File: config.mk
export PLATFORM = ihp-sg13g2
export DESIGN_NAME = output_conditioner
export DESIGN_NICKNAME = d
export VERILOG_FILES = /design/src/rtl/output_conditioner_pkg.sv /design/src/rtl/output_conditioner_hold_timer.sv /design/src/rtl/output_conditioner.sv
export SDC_FILE = /design/constraint.sdc
export NUM_CORES = 1
export LEC_CHECK = 0
export BUFFER_PORTS_ARGS = -buffer_cell sg13g2_buf_1
export CORE_AREA = 22 22 85 88
export DETAILED_ROUTE_END_ITERATION = 10
export DIE_AREA = 0 0 107 110
export PLACE_DENSITY = 0.62
export SYNTH_ARGS = -nofsm -noshare
export SYNTH_HDL_FRONTEND = slang
export SYNTH_SLANG_ARGS = --single-unit
File: constraint.sdc
create_clock -name clk -period 2.32 [get_ports clk]
set_input_delay 0.232 -clock clk [delete_from_list [all_inputs] [get_ports clk]]
set_output_delay 0.232 -clock clk [all_outputs]
set_load 0.01 [all_outputs]
File: src/rtl/output_conditioner_pkg.sv
// ----------------------------------------------------------------------------
// output_conditioner_pkg
// Shared definitions for the output conditioner: the controller state encoding
// and the default hold-counter width and hold time.
// ----------------------------------------------------------------------------
package output_conditioner_pkg;

    localparam int DEFAULT_COUNTER_WIDTH = 5;
    localparam int DEFAULT_HOLD_TIME     = 14;

    typedef enum logic [1:0] {
        IDLE   = 2'd0,
        HOLD   = 2'd1,
        RETURN = 2'd2
    } state_t;

endpackage

File: src/rtl/output_conditioner_hold_timer.sv
// ----------------------------------------------------------------------------
// hold_timer
// Up-counter that measures how long the conditioned pin has held its level.
// It counts from 0 up to LIMIT-1 and then stays there until it is cleared.
//
// Ports
//   clk      : clock, rising edge
//   reset_n  : asynchronous active-low reset, clears the count
//   clear    : synchronous clear to 0; takes priority over enable
//   enable   : advance the count by one this cycle
//   terminal : count has reached LIMIT-1
// ----------------------------------------------------------------------------
module hold_timer #(
    parameter int WIDTH = 5,
    parameter int LIMIT = 14
) (
    input  logic clk,
    input  logic reset_n,
    input  logic clear,
    input  logic enable,
    output logic terminal
);

    localparam logic [WIDTH-1:0] LAST = WIDTH'(LIMIT - 1);

    logic [WIDTH-1:0] count;

    // Increment is gated by terminal so the count saturates at LIMIT-1
    // instead of wrapping.
    always_ff @(posedge clk or negedge reset_n) begin
        if (!reset_n) begin
            count <= '0;
        end else if (clear) begin
            count <= '0;
        end else if (enable && !terminal) begin
            count <= count + WIDTH'(1);
        end
    end

    assign terminal = (count == LAST);

endmodule

File: src/rtl/output_conditioner.sv
// ----------------------------------------------------------------------------
// output_conditioner
// Drives a glitch-free output pin that, once changed, holds each level for at
// least HOLD_TIME cycles. Accepts level requests (move pin to req_level) and
// pulse requests (invert pin for HOLD_TIME cycles, then restore it).
//
// Ports
//   clk          : clock, rising edge
//   reset_n      : asynchronous active-low reset
//   req_valid    : a request is presented
//   req_level    : target level for a level request
//   req_pulse    : request is a pulse; req_level is ignored
//   req_ready    : block can accept a request this cycle (decoded from state)
//   pin          : registered output level
//   positiveedge : one-cycle flag in the first cycle pin reads 1 after 0
//   negativeedge : one-cycle flag in the first cycle pin reads 0 after 1
//   done         : one-cycle flag when an accepted request has completed
//   dbg_state    : current controller state, for observation only
//
// Handshake: a request transfers on a rising edge where req_valid and
// req_ready are both 1. req_ready is 1 only in IDLE and does not depend on
// req_valid; holding req_valid high while req_ready is 0 has no effect and the
// request is taken on the first IDLE cycle.
// ----------------------------------------------------------------------------
module output_conditioner
    import output_conditioner_pkg::*;
#(
    parameter int COUNTER_WIDTH = DEFAULT_COUNTER_WIDTH,
    parameter int HOLD_TIME     = DEFAULT_HOLD_TIME
) (
    input  logic   clk,
    input  logic   reset_n,
    input  logic   req_valid,
    input  logic   req_level,
    input  logic   req_pulse,
    output logic   req_ready,
    output logic   pin,
    output logic   positiveedge,
    output logic   negativeedge,
    output logic   done,
    output state_t dbg_state
);

    if (HOLD_TIME < 1 || HOLD_TIME > (2 ** COUNTER_WIDTH) - 1) begin : g_bad_hold_time
        $error("output_conditioner: HOLD_TIME out of range for COUNTER_WIDTH");
    end

    state_t state, state_next;
    logic   pin_next;
    logic   pending, pending_next;
    logic   done_next;
    logic   timer_clear, timer_enable, timer_terminal;

    hold_timer #(
        .WIDTH (COUNTER_WIDTH),
        .LIMIT (HOLD_TIME)
    ) u_hold_timer (
        .clk      (clk),
        .reset_n  (reset_n),
        .clear    (timer_clear),
        .enable   (timer_enable),
        .terminal (timer_terminal)
    );

    // Next-state and next-output decode.
    always_comb begin
        state_next   = state;
        pin_next     = pin;
        pending_next = pending;
        done_next    = 1'b0;
        timer_clear  = 1'b0;
        timer_enable = 1'b0;
        case (state)
            IDLE: begin
                // Keep the timer at 0 so every hold starts from a clean count.
                timer_clear = 1'b1;
                if (req_valid) begin
                    if (req_pulse) begin
                        pin_next     = ~pin;
                        pending_next = 1'b1;
                        state_next   = HOLD;
                    end else if (req_level != pin) begin
                        pin_next   = req_level;
                        state_next = HOLD;
                    end else begin
                        // Already at the requested level: complete at once.
                        done_next = 1'b1;
                    end
                end
            end
            HOLD: begin
                timer_enable = 1'b1;
                if (timer_terminal) begin
                    if (pending) begin
                        // Second half of a pulse: restore pin and time it again.
                        pin_next     = ~pin;
                        pending_next = 1'b0;
                        timer_clear  = 1'b1;
                        state_next   = RETURN;
                    end else begin
                        done_next  = 1'b1;
                        state_next = IDLE;
                    end
                end
            end
            RETURN: begin
                timer_enable = 1'b1;
                if (timer_terminal) begin
                    done_next  = 1'b1;
                    state_next = IDLE;
                end
            end
            default: begin
                state_next   = IDLE;
                pending_next = 1'b0;
            end
        endcase
    end

    // Edge flags are computed from the registered pin and its next value, so
    // they rise in the same cycle as the new pin level and a reset-forced fall
    // of pin never produces a negativeedge.
    always_ff @(posedge clk or negedge reset_n) begin
        if (!reset_n) begin
            state        <= IDLE;
            pin          <= 1'b0;
            pending      <= 1'b0;
            done         <= 1'b0;
            positiveedge <= 1'b0;
            negativeedge <= 1'b0;
        end else begin
            state        <= state_next;
            pin          <= pin_next;
            pending      <= pending_next;
            done         <= done_next;
            positiveedge <= pin_next & ~pin;
            negativeedge <= ~pin_next & pin;
        end
    end

    assign req_ready = (state == IDLE);
    assign dbg_state = state;

endmodule

* After elaboration in Yosys (flattened, before gate mapping) *
Cells that the tools add are included.

cells by class
  add/sub/neg operators = 1
  equal/unequal tests = 9
  muxes and demuxes = 30
  bitwise operators = 5
  reduce and logical (&&, ||, !) cells = 7

operator list
  operator                                       count
  two-way mux 1 bit                              17
  two-way mux 2 bit                              6
  two-way mux 5 bit                              2
  AND reduction 4 bit                            2
  one-hot mux 1 bit (3 select lines)             2
  one-hot mux 2 bit (3 select lines)             1
  adder 5 x 1 -> 5 bit, second input constant    1
  == test 5 x 4 -> 1 bit, second input constant  1
  != test 2 x 1 -> 1 bit, second input constant  2
  != test 2 bit, second input constant           2
  one-hot mux 1 bit (2 select lines)             2
  != test 3 x 2 -> 1 bit, second input constant  1
  NOT 1 bit                                      3
  bitwise AND 1 bit                              2
  == test 2 x 1 -> 1 bit, second input constant  1
  == test 2 bit, second input constant           1
  zero test 2 bit                                1
  nonzero test 2 bit                             1
  OR reduction 2 bit                             1
  logical AND 1 bit                              1
  zero test 1 bit                                1
  != test 1 bit                                  1

word-level totals
  flip-flop bits (word level) = 12
  input bits = 5
  output and inout port bits = 7
  logic and storage cells = 59

* Logic depth before layout (Yosys ltp) *
Gate-level depths: netlist (run 1).

  depth in word-level cells = 7
  gate-level depth with buffers = 5
  mapped depth without buffers = 4

* Hierarchy *
From an unflattened synthesis (run 1), not the netlist that was laid out.

second synthesis, totals
  cells, all modules = 71
  area total of the unflattened synthesis = 1202.9 um^2

modules (own cells, without submodules)
  module              times used  cells an instance  area each (um^2)  seq. area each (um^2)
  output_conditioner  1           45                 752.9             342.9
  hold_timer          1           26                 450.0             244.9

* Worst setup path after synthesis (run 1) *
Ideal clock, no wire load.

  path kind = reg2reg
  start point = register u_hold_timer.count[1]
  end point = register positiveedge
  library setup time = 0.127 ns
  arrival time = 0.683 ns
  data required time = 2.193 ns
  slack = 1.510 ns
  stages on the path, launching flop included = 5
  path buffers = 0
  period minus slack after synthesis = 0.810 ns
  cells stage by stage = dfrbpq_1 -> nor2_2 -> and4_2 -> nand3_1 -> a21oi_1

on the way
  longest elaborated chain between the ends = 4

RTL lines
  item                                line                                 source
  from (decl)                         output_conditioner_hold_timer.sv:26  logic [WIDTH-1:0] count;
  from (signal assigned)              output_conditioner_hold_timer.sv:36  count <= count + WIDTH'(1);
  == test 5 x 4 -> 1 bit              output_conditioner_hold_timer.sv:40  assign terminal = (count == LAST);
  two-way mux 1 bit                   output_conditioner.sv:93             if (timer_terminal) begin
  one-hot mux 1 bit (2 select lines)  output_conditioner.sv:73             case (state)
  bitwise AND 1 bit                   output_conditioner.sv:136            positiveedge <= pin_next & ~pin;
  to (signal assigned)                output_conditioner.sv:136
  to (decl)                           output_conditioner.sv:38             output logic positiveedge,

Every way passes these cells.
A chain may end at the register's enable or synchronous reset.

* Worst setup path after layout (run 1) *
  start point = register state[0] (netlist: dbg_state[0])
  end point = output req_ready

on the way
  longest elaborated chain between the ends = 1

RTL lines
  item                    line                       source
  from (decl)             output_conditioner.sv:48   state_t state, state_next;
  from (signal assigned)  output_conditioner.sv:132  state <= state_next;
  zero test 2 bit         output_conditioner.sv:141  assign req_ready = (state == IDLE);
  to (decl)               output_conditioner.sv:36   output logic req_ready,

Every way passes these cells.

==> results.txt, run 1 <==
----------------------------------------------------
[Outcome]
  Run status ... finished clean

[Synthesis]
  Sequential area share after synthesis ... 0.449
  Post-synthesis sequential element count ... 12
  Net count after synthesis ... 93
  Area of the mapped netlist ... 0.00131 mm^2
  Post-synthesis instance total ... 88
  Synth warnings ... 1
  Post-synthesis cell type count ... 25
  Mapped Avg Cell Area ... 14.9 um^2

[CTS]
  CTS tree ... done
  Largest buffer count on any clock path ... 2
  TritonCTS buffer count ... 3
  Root Driver ... sg13g2_buf_2
  Clock edge transition at the registers on the reported setup and hold paths ... 0.06 ns
  CTS Sinks ... 12
  Post-cts hold buffer count ... 0
  Clock latency at the later pin of the worst-skew pair ... 0.17 ns
  Post-CTS Setup Inserts ... 0
  Resized cells post-CTS ... 0
  H-tree depth ... 1

[Timing]
  Fin. max-slew vios ... 0
  Worst hold-check slack ... 0.293 ns
  Final period utilization ... 0.456
  Peak clock frequency supported by timing ... 945 MHz
  Final-report hold violation count ... 0
  Clock tree skew after final layout ... 0.00440 ns
  Number of max-fanout violations in the final report ... 0
  Final TNS setup ... 0 ns
  Worst rel slew slack ... 0.907
  Final setup viols ... 0
  Worst Tran Pin Value ... 0.232 ns
  Shortest clock period the worst path allows after layout ... 1.06 ns
  RSZ-0062 raised after global routing ... false

[Power and ir drop]
  Internal portion of total power ... 497 uW
  Net switching share of the total power ... 0.317
  Net Sw Power ... 231 uW
  Combinational power share ... 0.327
  Power per standard cell area ... 519 mW/mm^2
  Peak ir drop on the vdd network ... 0.00209 V
  Clock network fraction of design power ... 0.093
  Sequential Power Share ... 0.580
  Pleak ... 168 nW

[Floorplanning]
  Area inside the core boundary ... 0.00404 mm^2
  Std-Cell Rows ... 17
  Y dimension of the die ... 110 um
  Die boundary width ... 107 um
  Effective utilization at floorplan ... 0.324
  Die area ... 0.0118 mm^2
  Inserted tap cell count ... 0
  Number of I/O pins ... 12

[Hold path]
  Worst min-delay path class ... in2reg

[Finish]
  Final-layout fill cell count ... 269
  Inserted Diodes ... 0
  Seq. cell area ... 588 um^2
  Commonest non-fill, non-tap cells in the layout ... sg13g2_buf_1, sg13g2_a21oi_1, sg13g2_dfrbpq_1
  Commonest non-fill, non-tap cell in the layout ... sg13g2_buf_1
  Area growth from synthesis to layout ... 7.21%
  Fraction of layout instances using a drive strength above 1 ... 0.0571
  Area taken by multi-input logic gates ... 640 um^2
  Number of nets in the finished design ... 112

[GRT]
  GRT Overall Usage ... 0.0308
  Largest net degree at the start of global routing ... 9
  Remaining global-route overflow ... 0
  First-pass GRT wire length ... 4070 um
  Number of global-route vias before repair ... 663
  Initial antenna violation count ... 0

[Worst setup path]
  Crit path max-delay cell type ... sg13g2_dfrbpq_1
  Highest net fanout along the worst path ... 8
  Critical path's most frequent cell ... sg13g2_buf_1
  Cells traversed along the worst timing path ... buf_1, nor2_1, buf_1
  Type of the setup path with the least slack ... reg2out
  Required time worst endpoint ... 2.09 ns
  Highest cell delay on the worst timing path ... 0.23 ns
  Crit path capture type ... primary output
  Crit path arrival time ... 0.83 ns
  Worst setup SP type ... register

[Placement]
  IO buf count ... 11
  Dpl hpwl ... 1970 um
  Final Wtd Congestion ... 0.455

[Drt]
  Detailed Route WL ... 2480 um
  Length of the first detailed-routing pass in iterations ... 4
  Number of violations reported at the end of detailed-routing iteration 0 ... 35
  Post-detailed-route DRC marker count ... 0
  Max layer used ... Metal4
  Post-detailed-route wirelength per cell ... 23.6 um
  Vias after detailed routing ... 687
  Remaining number of nets flagged by the antenna check after routing ... 0
  Wire length on Metal2 ... 1360 um
  Drt via density ... 6.54
  Metal4 routed WL ... 103 um
  Metal3 layer wire length in the routed design ... 1010 um

[Run]
  Number of max-cap violations ... 0

----------------------------------------------------
==> power groups by stage <==
stage	combinational, mW	clock, mW	sequential [mW]
6_report	0.238	0.0677	0.422
5_1_grt	0.277	0.0740	0.429
4_1_cts	0.240	0.0693	0.422
3_5_place_dp	0.239	0	0.428
3_3_place_gp	0.233	0	0.429
2_1_floorplan	0.196	0	0.420
==> registers in the layout, indices dropped and copies added (netlist names) <==
| signal | count |
|---|---|
| done | 1 |
| positiveedge | 1 |
| negativeedge | 1 |
| pin | 1 |
| pending | 1 |
| dbg_state | 2 |
| u_hold_timer.count | 5 |
==> per-stage QoR <==
stage               instance area (um^2)  cells   util  power, mW  setup WS [ns]
floorplan                           1310     88      -      0.616           1.51
global placement                    1380    102  0.340      0.661           1.36
detailed placement                  1380    102  0.340      0.667           1.38
CTS                                 1400    105  0.347      0.731           1.26
global route                        1400    105  0.347      0.779           1.19
finish                              1400    105  0.347      0.728           1.26
==> cell families (layout without fill, tap and decap cells) <==
kind of cell    count (synthesis)  in the layout  synth area share
xor+xnor                        1              1            0.0111
simple gates                   46             46             0.318
buf+inv                         7             24            0.0610
flops                          12             12             0.449
compound gates                 22             22             0.161
==> per-layer routing <==
layer   vias up  global-route usage
Metal4        0                   0
Metal5        -                   0
Metal3       19              0.0424
Metal2      314              0.0858
Metal1      354                   -
==> critical path, delay by kind of cell, from the launching register on <==
kind	cells	cell delay [ns]
flip-flops	1	0.23
AND/OR/NAND/NOR	1	0.14
buffers and inverters	2	0.29
==> synth_stat cells <==
cell / count / area, um^2
sg13g2_dfrbpq_1: 12 / 588
sg13g2_o21ai_1: 5 / 45.4
sg13g2_nand3_1: 7 / 63.5
sg13g2_nand2b_1: 4 / 36.3
sg13g2_a21oi_1: 13 / 118
sg13g2_nand4_1: 3 / 32.7
sg13g2_nand2_1: 8 / 58.1
sg13g2_and4_2: 1 / 16.3
sg13g2_nand2_2: 1 / 10.9
sg13g2_nor3_1: 2 / 18.1
sg13g2_nor2_1: 8 / 58.1
sg13g2_nor2b_1: 5 / 45.4
sg13g2_buf_1: 1 / 7.26
sg13g2_inv_1: 3 / 16.3
sg13g2_a221oi_1: 1 / 14.5
sg13g2_or2_1: 2 / 18.1
sg13g2_nor4_1: 1 / 10.9
sg13g2_nor2_2: 1 / 10.9
sg13g2_or3_1: 1 / 12.7
sg13g2_and4_1: 1 / 14.5
sg13g2_xnor2_1: 1 / 14.5
sg13g2_buf_2: 1 / 9.07
sg13g2_a22oi_1: 3 / 32.5
sg13g2_and2_1: 1 / 9.07
sg13g2_buf_8: 2 / 47.2
==> path summary, 6_finish.rpt <==
path                                                    from  slack, ns                                end  cells after the start
max in group asynchronous                            reset_n       1.68                      pin$_DFF_PN0_                      2
hold reg to reg            u_hold_timer.count[1]$_DFFE_PN0P_       0.36  u_hold_timer.count[1]$_DFFE_PN0P_                      2
min in group asynchronous                            reset_n       0.33  u_hold_timer.count[4]$_DFFE_PN0P_                      1
setup reg to reg           u_hold_timer.count[0]$_DFFE_PN0P_       1.34  u_hold_timer.count[4]$_DFFE_PN0P_                      5
setup / recovery                    dbg_state[0]$_DFFE_PN0P_       1.26                          req_ready                      3
hold / removal                                     req_valid       0.29                     done$_DFF_PN0_                      3
==> area by class of cell <==
type                       instances  share of cell area
inverter                           3              0.0116
sequential                        12               0.419
timing repair buffer              18              0.0931
clock buffer                       3              0.0194
multi-input combinational         69               0.457
Power figures use the tool's default switching activity.
==> run 2: changes to the inputs <==
--- a/config.mk
+++ b/config.mk
@@ -9,7 +9,7 @@
 export CORE_AREA = 22 22 85 88
 export DETAILED_ROUTE_END_ITERATION = 10
 export DIE_AREA = 0 0 107 110
-export PLACE_DENSITY = 0.62
+export PLACE_DENSITY = 0.64
 export SYNTH_ARGS = -nofsm -noshare
 export SYNTH_HDL_FRONTEND = slang
 export SYNTH_SLANG_ARGS = --single-unit
==> constraint.sdc (replaced) <==
create_clock -name clk -period 0.94 [get_ports clk]
set_input_delay 0.094 -clock clk [delete_from_list [all_inputs] [get_ports clk]]
set_output_delay 0.094 -clock clk [all_outputs]
set_load 0.01 [all_outputs]
==> results.txt, run 2 (same netlist as run 1, synthesis figures left out) <==
----------------------------------------------------
[Outcome]
  Run status ... finished clean

[Timing]
  RSZ-0062 raised after global routing ... true
  Worst Tran Pin Value ... 0.206 ns
  Fin. max-slew vios ... 0
  Final setup viols ... 0
  Number of max-fanout violations in the final report ... 0
  Final period utilization ... 0.955
  Worst rel slew slack ... 0.918
  Final TNS setup ... 0 ns
  Peak clock frequency supported by timing ... 1110 MHz
  Shortest clock period the worst path allows after layout ... 0.898 ns
  Clock tree skew after final layout ... 0.00130 ns
  Final-report hold violation count ... 0

[GRT]
  GRT Overall Usage ... 0.0309
  Number of global-route vias before repair ... 688
  First-pass GRT wire length ... 4100 um
  Largest net degree at the start of global routing ... 9
  Remaining global-route overflow ... 0
  Initial antenna violation count ... 0

[Floorplanning]
  Inserted tap cell count ... 0
  Effective utilization at floorplan ... 0.324
  Std-Cell Rows ... 17
  Number of I/O pins ... 12
  Die boundary width ... 107 um
  Area inside the core boundary ... 0.00404 mm^2
  Y dimension of the die ... 110 um
  Die area ... 0.0118 mm^2

[Worst setup path]
  Type of the setup path with the least slack ... reg2reg
  Required time worst endpoint ... 0.96 ns
  Crit path arrival time ... 0.91 ns
  Crit path capture type ... register
  Highest net fanout along the worst path ... 8
  R2r setup slk ... 0.04 ns
  Worst setup SP type ... register

[Finish]
  Commonest non-fill, non-tap cell in the layout ... sg13g2_buf_1
  Max reg flops ... 5
  Register containing the most flip-flops in the final layout ... u_hold_timer.count
  Number of nets in the finished design ... 122
  Share of the core filled with cells in the final layout ... 0.369
  Area growth from synthesis to layout ... 14.0%
  Inserted Diodes ... 0
  Final-layout fill cell count ... 273
  Fraction of layout instances using a drive strength above 1 ... 0.113
  Commonest non-fill, non-tap cells in the layout ... sg13g2_buf_1, sg13g2_a21oi_1, sg13g2_dfrbpq_1

[CTS]
  Post-cts hold buffer count ... 0
  Clock latency at the later pin of the worst-skew pair ... 0.16 ns
  CTS tree ... done
  Root Driver ... sg13g2_buf_2
  Largest buffer count on any clock path ... 2
  H-tree depth ... 1
  CTS Sinks ... 12
  Clock edge transition at the registers on the reported setup and hold paths ... 0.07 ns
  TritonCTS buffer count ... 3

[Drt]
  Metal4 routed WL ... 76 um
  Number of violations reported at the end of detailed-routing iteration 0 ... 54
  Post-detailed-route wirelength per cell ... 22.0 um
  Wire length on Metal2 ... 1430 um
  Post-detailed-route DRC marker count ... 0
  Drt via density ... 6.34
  Length of the first detailed-routing pass in iterations ... 4
  Detailed Route WL ... 2530 um
  Vias after detailed routing ... 729
  Metal3 layer wire length in the routed design ... 1020 um
  Remaining number of nets flagged by the antenna check after routing ... 0

[Placement]
  Final Wtd Congestion ... 0.453
  Dpl hpwl ... 2010 um
  IO buf count ... 11

[Power and ir drop]
  Power per standard cell area ... 1260 mW/mm^2
  Post-route total power ... 1.88 mW
  Pleak ... 162 nW
  Peak ir drop on the vdd network ... 0.00595 V

[Hold path]
  Worst min-delay path class ... in2reg

[Run]
  Number of max-cap violations ... 0

----------------------------------------------------
-- run 2: changes by cell type in the layout (fill, tap and decap cells not counted), sizes merged --
| cell | delta |
|---|---|
| buf | +10 |
-- run 2: per-layer routing --
metal   GRT usage  vias to the layer above  share of wire
Metal1          -                      374              -
Metal2     0.0829                      335           0.56
Metal3     0.0449                       20           0.41
Metal4          0                        0          0.030
Metal5          0                        -              0
-- run 2: path summary, 6_finish.rpt --
check	cells after the start	startpoint	endpoint
worst min-delay path	3	req_valid	done$_DFF_PN0_
worst max-delay path	3	u_hold_timer.count[0]$_DFFE_PN0P_	u_hold_timer.count[0]$_DFFE_PN0P_
worst min register to register	2	u_hold_timer.count[1]$_DFFE_PN0P_	u_hold_timer.count[1]$_DFFE_PN0P_
worst max register to register	3	u_hold_timer.count[0]$_DFFE_PN0P_	u_hold_timer.count[0]$_DFFE_PN0P_
min in group asynchronous	1	reset_n	u_hold_timer.count[2]$_DFFE_PN0P_
max in group asynchronous	2	reset_n	u_hold_timer.count[0]$_DFFE_PN0P_
-- run 2: cell type report --
type / count / area (um^2) / share of cell area
clock buffer: 3 / 27.2 / 0.0182
timing repair buffer: 28 / 210 / 0.141
inverter: 3 / 16.3 / 0.0109
multi-input combinational: 69 / 646 / 0.433
sequential: 12 / 591 / 0.397
-- run 2: power breakdown --
group	switching, mW	total [mW]	internal [mW]
clock network	0.0981	0.162	0.0639
registers	0.122	1.05	0.931
logic	0.376	0.662	0.287
total	0.596	1.88	1.28
-- run 2: what timing repair did --
item | in CTS | in global routing
setup buffers | 0 | 6
cloned | 0 | 0
resized for setup | 1 | 2
setup endpoints to repair | 1 | 4
pin swaps | 1 | 4
-- run 2: worst max-delay path, stage by stage, from the launching register on --
cell and delay, ns:
sg13g2_dfrbpq_1 0.27, sg13g2_and4_2 0.25, sg13g2_nand2b_1 0.07, sg13g2_a221oi_1 0.17
-- run 2: through the flow --
| stage | setup slack [ns] | hold slack [ns] | area, um^2 | instances |
|---|---|---|---|---|
| after floorplan | 0.130 | 0.191 | 1310 | 88 |
| after global placement | 0.00888 | 0.330 | 1410 | 106 |
| after detailed placement | 0.0176 | 0.323 | 1410 | 106 |
| after CTS | 0.0129 | 0.138 | 1440 | 109 |
| after global routing | -0.0292 | 0.156 | 1490 | 115 |
| final | 0.0424 | 0.151 | 1490 | 115 |
==> run 3: changes to the inputs <==
--- a/config.mk
+++ b/config.mk
@@ -5,11 +5,12 @@
 export SDC_FILE = /design/constraint.sdc
 export NUM_CORES = 1
 export LEC_CHECK = 0
-export BUFFER_PORTS_ARGS = -buffer_cell sg13g2_buf_1
 export CORE_AREA = 22 22 85 88
+export CTS_BUF_LIST = sg13g2_buf_8 sg13g2_buf_16
 export DETAILED_ROUTE_END_ITERATION = 10
 export DIE_AREA = 0 0 107 110
-export PLACE_DENSITY = 0.64
+export DONT_BUFFER_PORTS = 1
+export PLACE_DENSITY = 0.6
 export SYNTH_ARGS = -nofsm -noshare
 export SYNTH_HDL_FRONTEND = slang
 export SYNTH_SLANG_ARGS = --single-unit
==> results.txt, run 3 (same netlist as run 1, synthesis figures left out) <==
----------------------------------------------------
[Outcome]
  Run status ... finished clean

[Power and ir drop]
  Clock network fraction of design power ... 0.173
  Net Sw Power ... 583 uW
  Sequential Power Share ... 0.538
  Power per standard cell area ... 1390 mW/mm^2
  Pleak ... 168 nW
  Internal portion of total power ... 1.44 mW
  Peak ir drop on the vdd network ... 0.00474 V
  Net switching share of the total power ... 0.288
  Combinational power share ... 0.289

[Drt]
  Drt via density ... 6.52
  Post-detailed-route wirelength per cell ... 23.4 um
  Number of violations reported at the end of detailed-routing iteration 0 ... 88
  Remaining number of nets flagged by the antenna check after routing ... 0
  Length of the first detailed-routing pass in iterations ... 2
  Detailed Route WL ... 2410 um
  Post-detailed-route DRC marker count ... 0
  Vias after detailed routing ... 672

[Worst setup path]
  Highest net fanout along the worst path ... 5
  Crit path capture type ... register
  Crit path arrival time ... 0.88 ns
  Worst setup SP type ... register
  R2r setup slk ... 0.03 ns
  Type of the setup path with the least slack ... reg2reg
  Required time worst endpoint ... 0.91 ns

[GRT]
  Number of global-route vias before repair ... 614
  Initial antenna violation count ... 0
  First-pass GRT wire length ... 3980 um
  Largest net degree at the start of global routing ... 13
  GRT Overall Usage ... 0.0308
  Remaining global-route overflow ... 0

[Timing]
  Fin. max-slew vios ... 0
  Final setup viols ... 0
  Worst rel slew slack ... 0.916
  Shortest clock period the worst path allows after layout ... 0.907 ns
  Peak clock frequency supported by timing ... 1100 MHz
  Final period utilization ... 0.965
  Number of max-fanout violations in the final report ... 0
  Worst Tran Pin Value ... 0.210 ns
  Final-report hold violation count ... 0
  Clock tree skew after final layout ... 0.00134 ns
  Worst hold-check slack ... 0.0646 ns
  RSZ-0062 raised after global routing ... true

[Floorplanning]
  Die boundary width ... 107 um
  Std-Cell Rows ... 17
  Y dimension of the die ... 110 um
  Inserted tap cell count ... 0
  Number of I/O pins ... 12
  Effective utilization at floorplan ... 0.324
  Die area ... 0.0118 mm^2
  Area inside the core boundary ... 0.00404 mm^2

[CTS]
  TritonCTS buffer count ... 3
  Post-cts hold buffer count ... 0
  Clock edge transition at the registers on the reported setup and hold paths ... 0.03 ns
  Largest buffer count on any clock path ... 2
  H-tree depth ... 1
  CTS tree ... done
  Root Driver ... sg13g2_buf_8
  Clock latency at the later pin of the worst-skew pair ... 0.12 ns
  CTS Sinks ... 12

[Finish]
  Final-layout fill cell count ... 264
  Commonest non-fill, non-tap cells in the layout ... sg13g2_a21oi_1, sg13g2_buf_1, sg13g2_dfrbpq_1
  Share of the core filled with cells in the final layout ... 0.361
  Fraction of layout instances using a drive strength above 1 ... 0.117
  Area growth from synthesis to layout ... 11.7%
  Inserted Diodes ... 0
  Number of nets in the finished design ... 110
  Register containing the most flip-flops in the final layout ... u_hold_timer.count
  Max reg flops ... 5

[Placement]
  Final Wtd Congestion ... 0.453
  IO buf count ... 0
  Dpl hpwl ... 1850 um

[Hold path]
  Worst min-delay path class ... in2async

[Run]
  Number of max-cap violations ... 0

----------------------------------------------------
==> run 3: changes by cell type in the layout (fill, tap and decap cells not counted) <==
cell,delta
sg13g2_buf_1,-11
sg13g2_buf_8,+4
sg13g2_buf_2,-5
==> run 3: stage by stage <==
| step | area (um^2) | power, mW | cells | setup TNS [ns] | worst slack [ns] |
|---|---|---|---|---|---|
| after floorplan | 1310 | 1.52 | 88 | 0 | 0.130 |
| after global placement | 1350 | 1.65 | 96 | -0.00482 | -0.00482 |
| after detailed placement | 1350 | 1.66 | 96 | -0.00824 | -0.00824 |
| after CTS | 1420 | 2.01 | 99 | 0 | 0.00371 |
| after global routing | 1460 | 2.17 | 103 | -0.0512 | -0.0448 |
| final | 1460 | 2.02 | 103 | 0 | 0.0327 |
==> run 3: what timing repair did <==
| item | CTS | global route |
|---|---|---|
| setup buffers | 0 | 4 |
| endpoints found under the setup margin | 1 | 5 |
| pin swaps | 1 | 1 |
| gates cloned | 0 | 0 |
| gates resized for setup | 0 | 4 |
==> run 3: final timing paths <==
check                                                       start                           endpoint  cells after the start
worst max-delay path            u_hold_timer.count[1]$_DFFE_PN0P_  u_hold_timer.count[0]$_DFFE_PN0P_                      4
worst min-delay path                                      reset_n  u_hold_timer.count[4]$_DFFE_PN0P_                      0
worst max register to register  u_hold_timer.count[1]$_DFFE_PN0P_  u_hold_timer.count[0]$_DFFE_PN0P_                      4
worst min register to register  u_hold_timer.count[1]$_DFFE_PN0P_  u_hold_timer.count[1]$_DFFE_PN0P_                      2
max in group asynchronous                                 reset_n                      pin$_DFF_PN0_                      0
min in group clk                                        req_valid                     done$_DFF_PN0_                      2
==> run 3: area by class of cell <==
| class | count | area (um^2) | area share |
|---|---|---|---|
| clock buffers | 3 | 70.8 | 0.0484 |
| inverters | 3 | 16.3 | 0.0112 |
| multi-input cells | 69 | 646 | 0.442 |
| flip-flops and latches | 12 | 591 | 0.405 |
| repair buffers | 16 | 136 | 0.0932 |
==> run 3: metal layers <==
metal / share of wire / routed length, um / track usage
Metal2: 0.55 / 1330 / 0.0854
Metal3: 0.41 / 996 / 0.0427
Metal4: 0.038 / 92 / 0
Metal5: 0 / 0 / 0
==> run 3: power by group through the flow <==
stage	sequential, mW	clock (mW)	combinational (mW)
2_1_floorplan	1.04	0	0.483
3_3_place_gp	1.08	0	0.566
3_5_place_dp	1.09	0	0.566
4_1_cts	1.08	0.359	0.572
5_1_grt	1.11	0.377	0.676
6_report	1.09	0.350	0.585
==> run 3: worst max-delay path, cell delays in order, from the launching register on <==
cell,delay (ns)
sg13g2_dfrbpq_1,0.21
sg13g2_nor2_2,0.11
sg13g2_and4_2,0.21
sg13g2_nand2b_1,0.07
sg13g2_a221oi_1,0.15
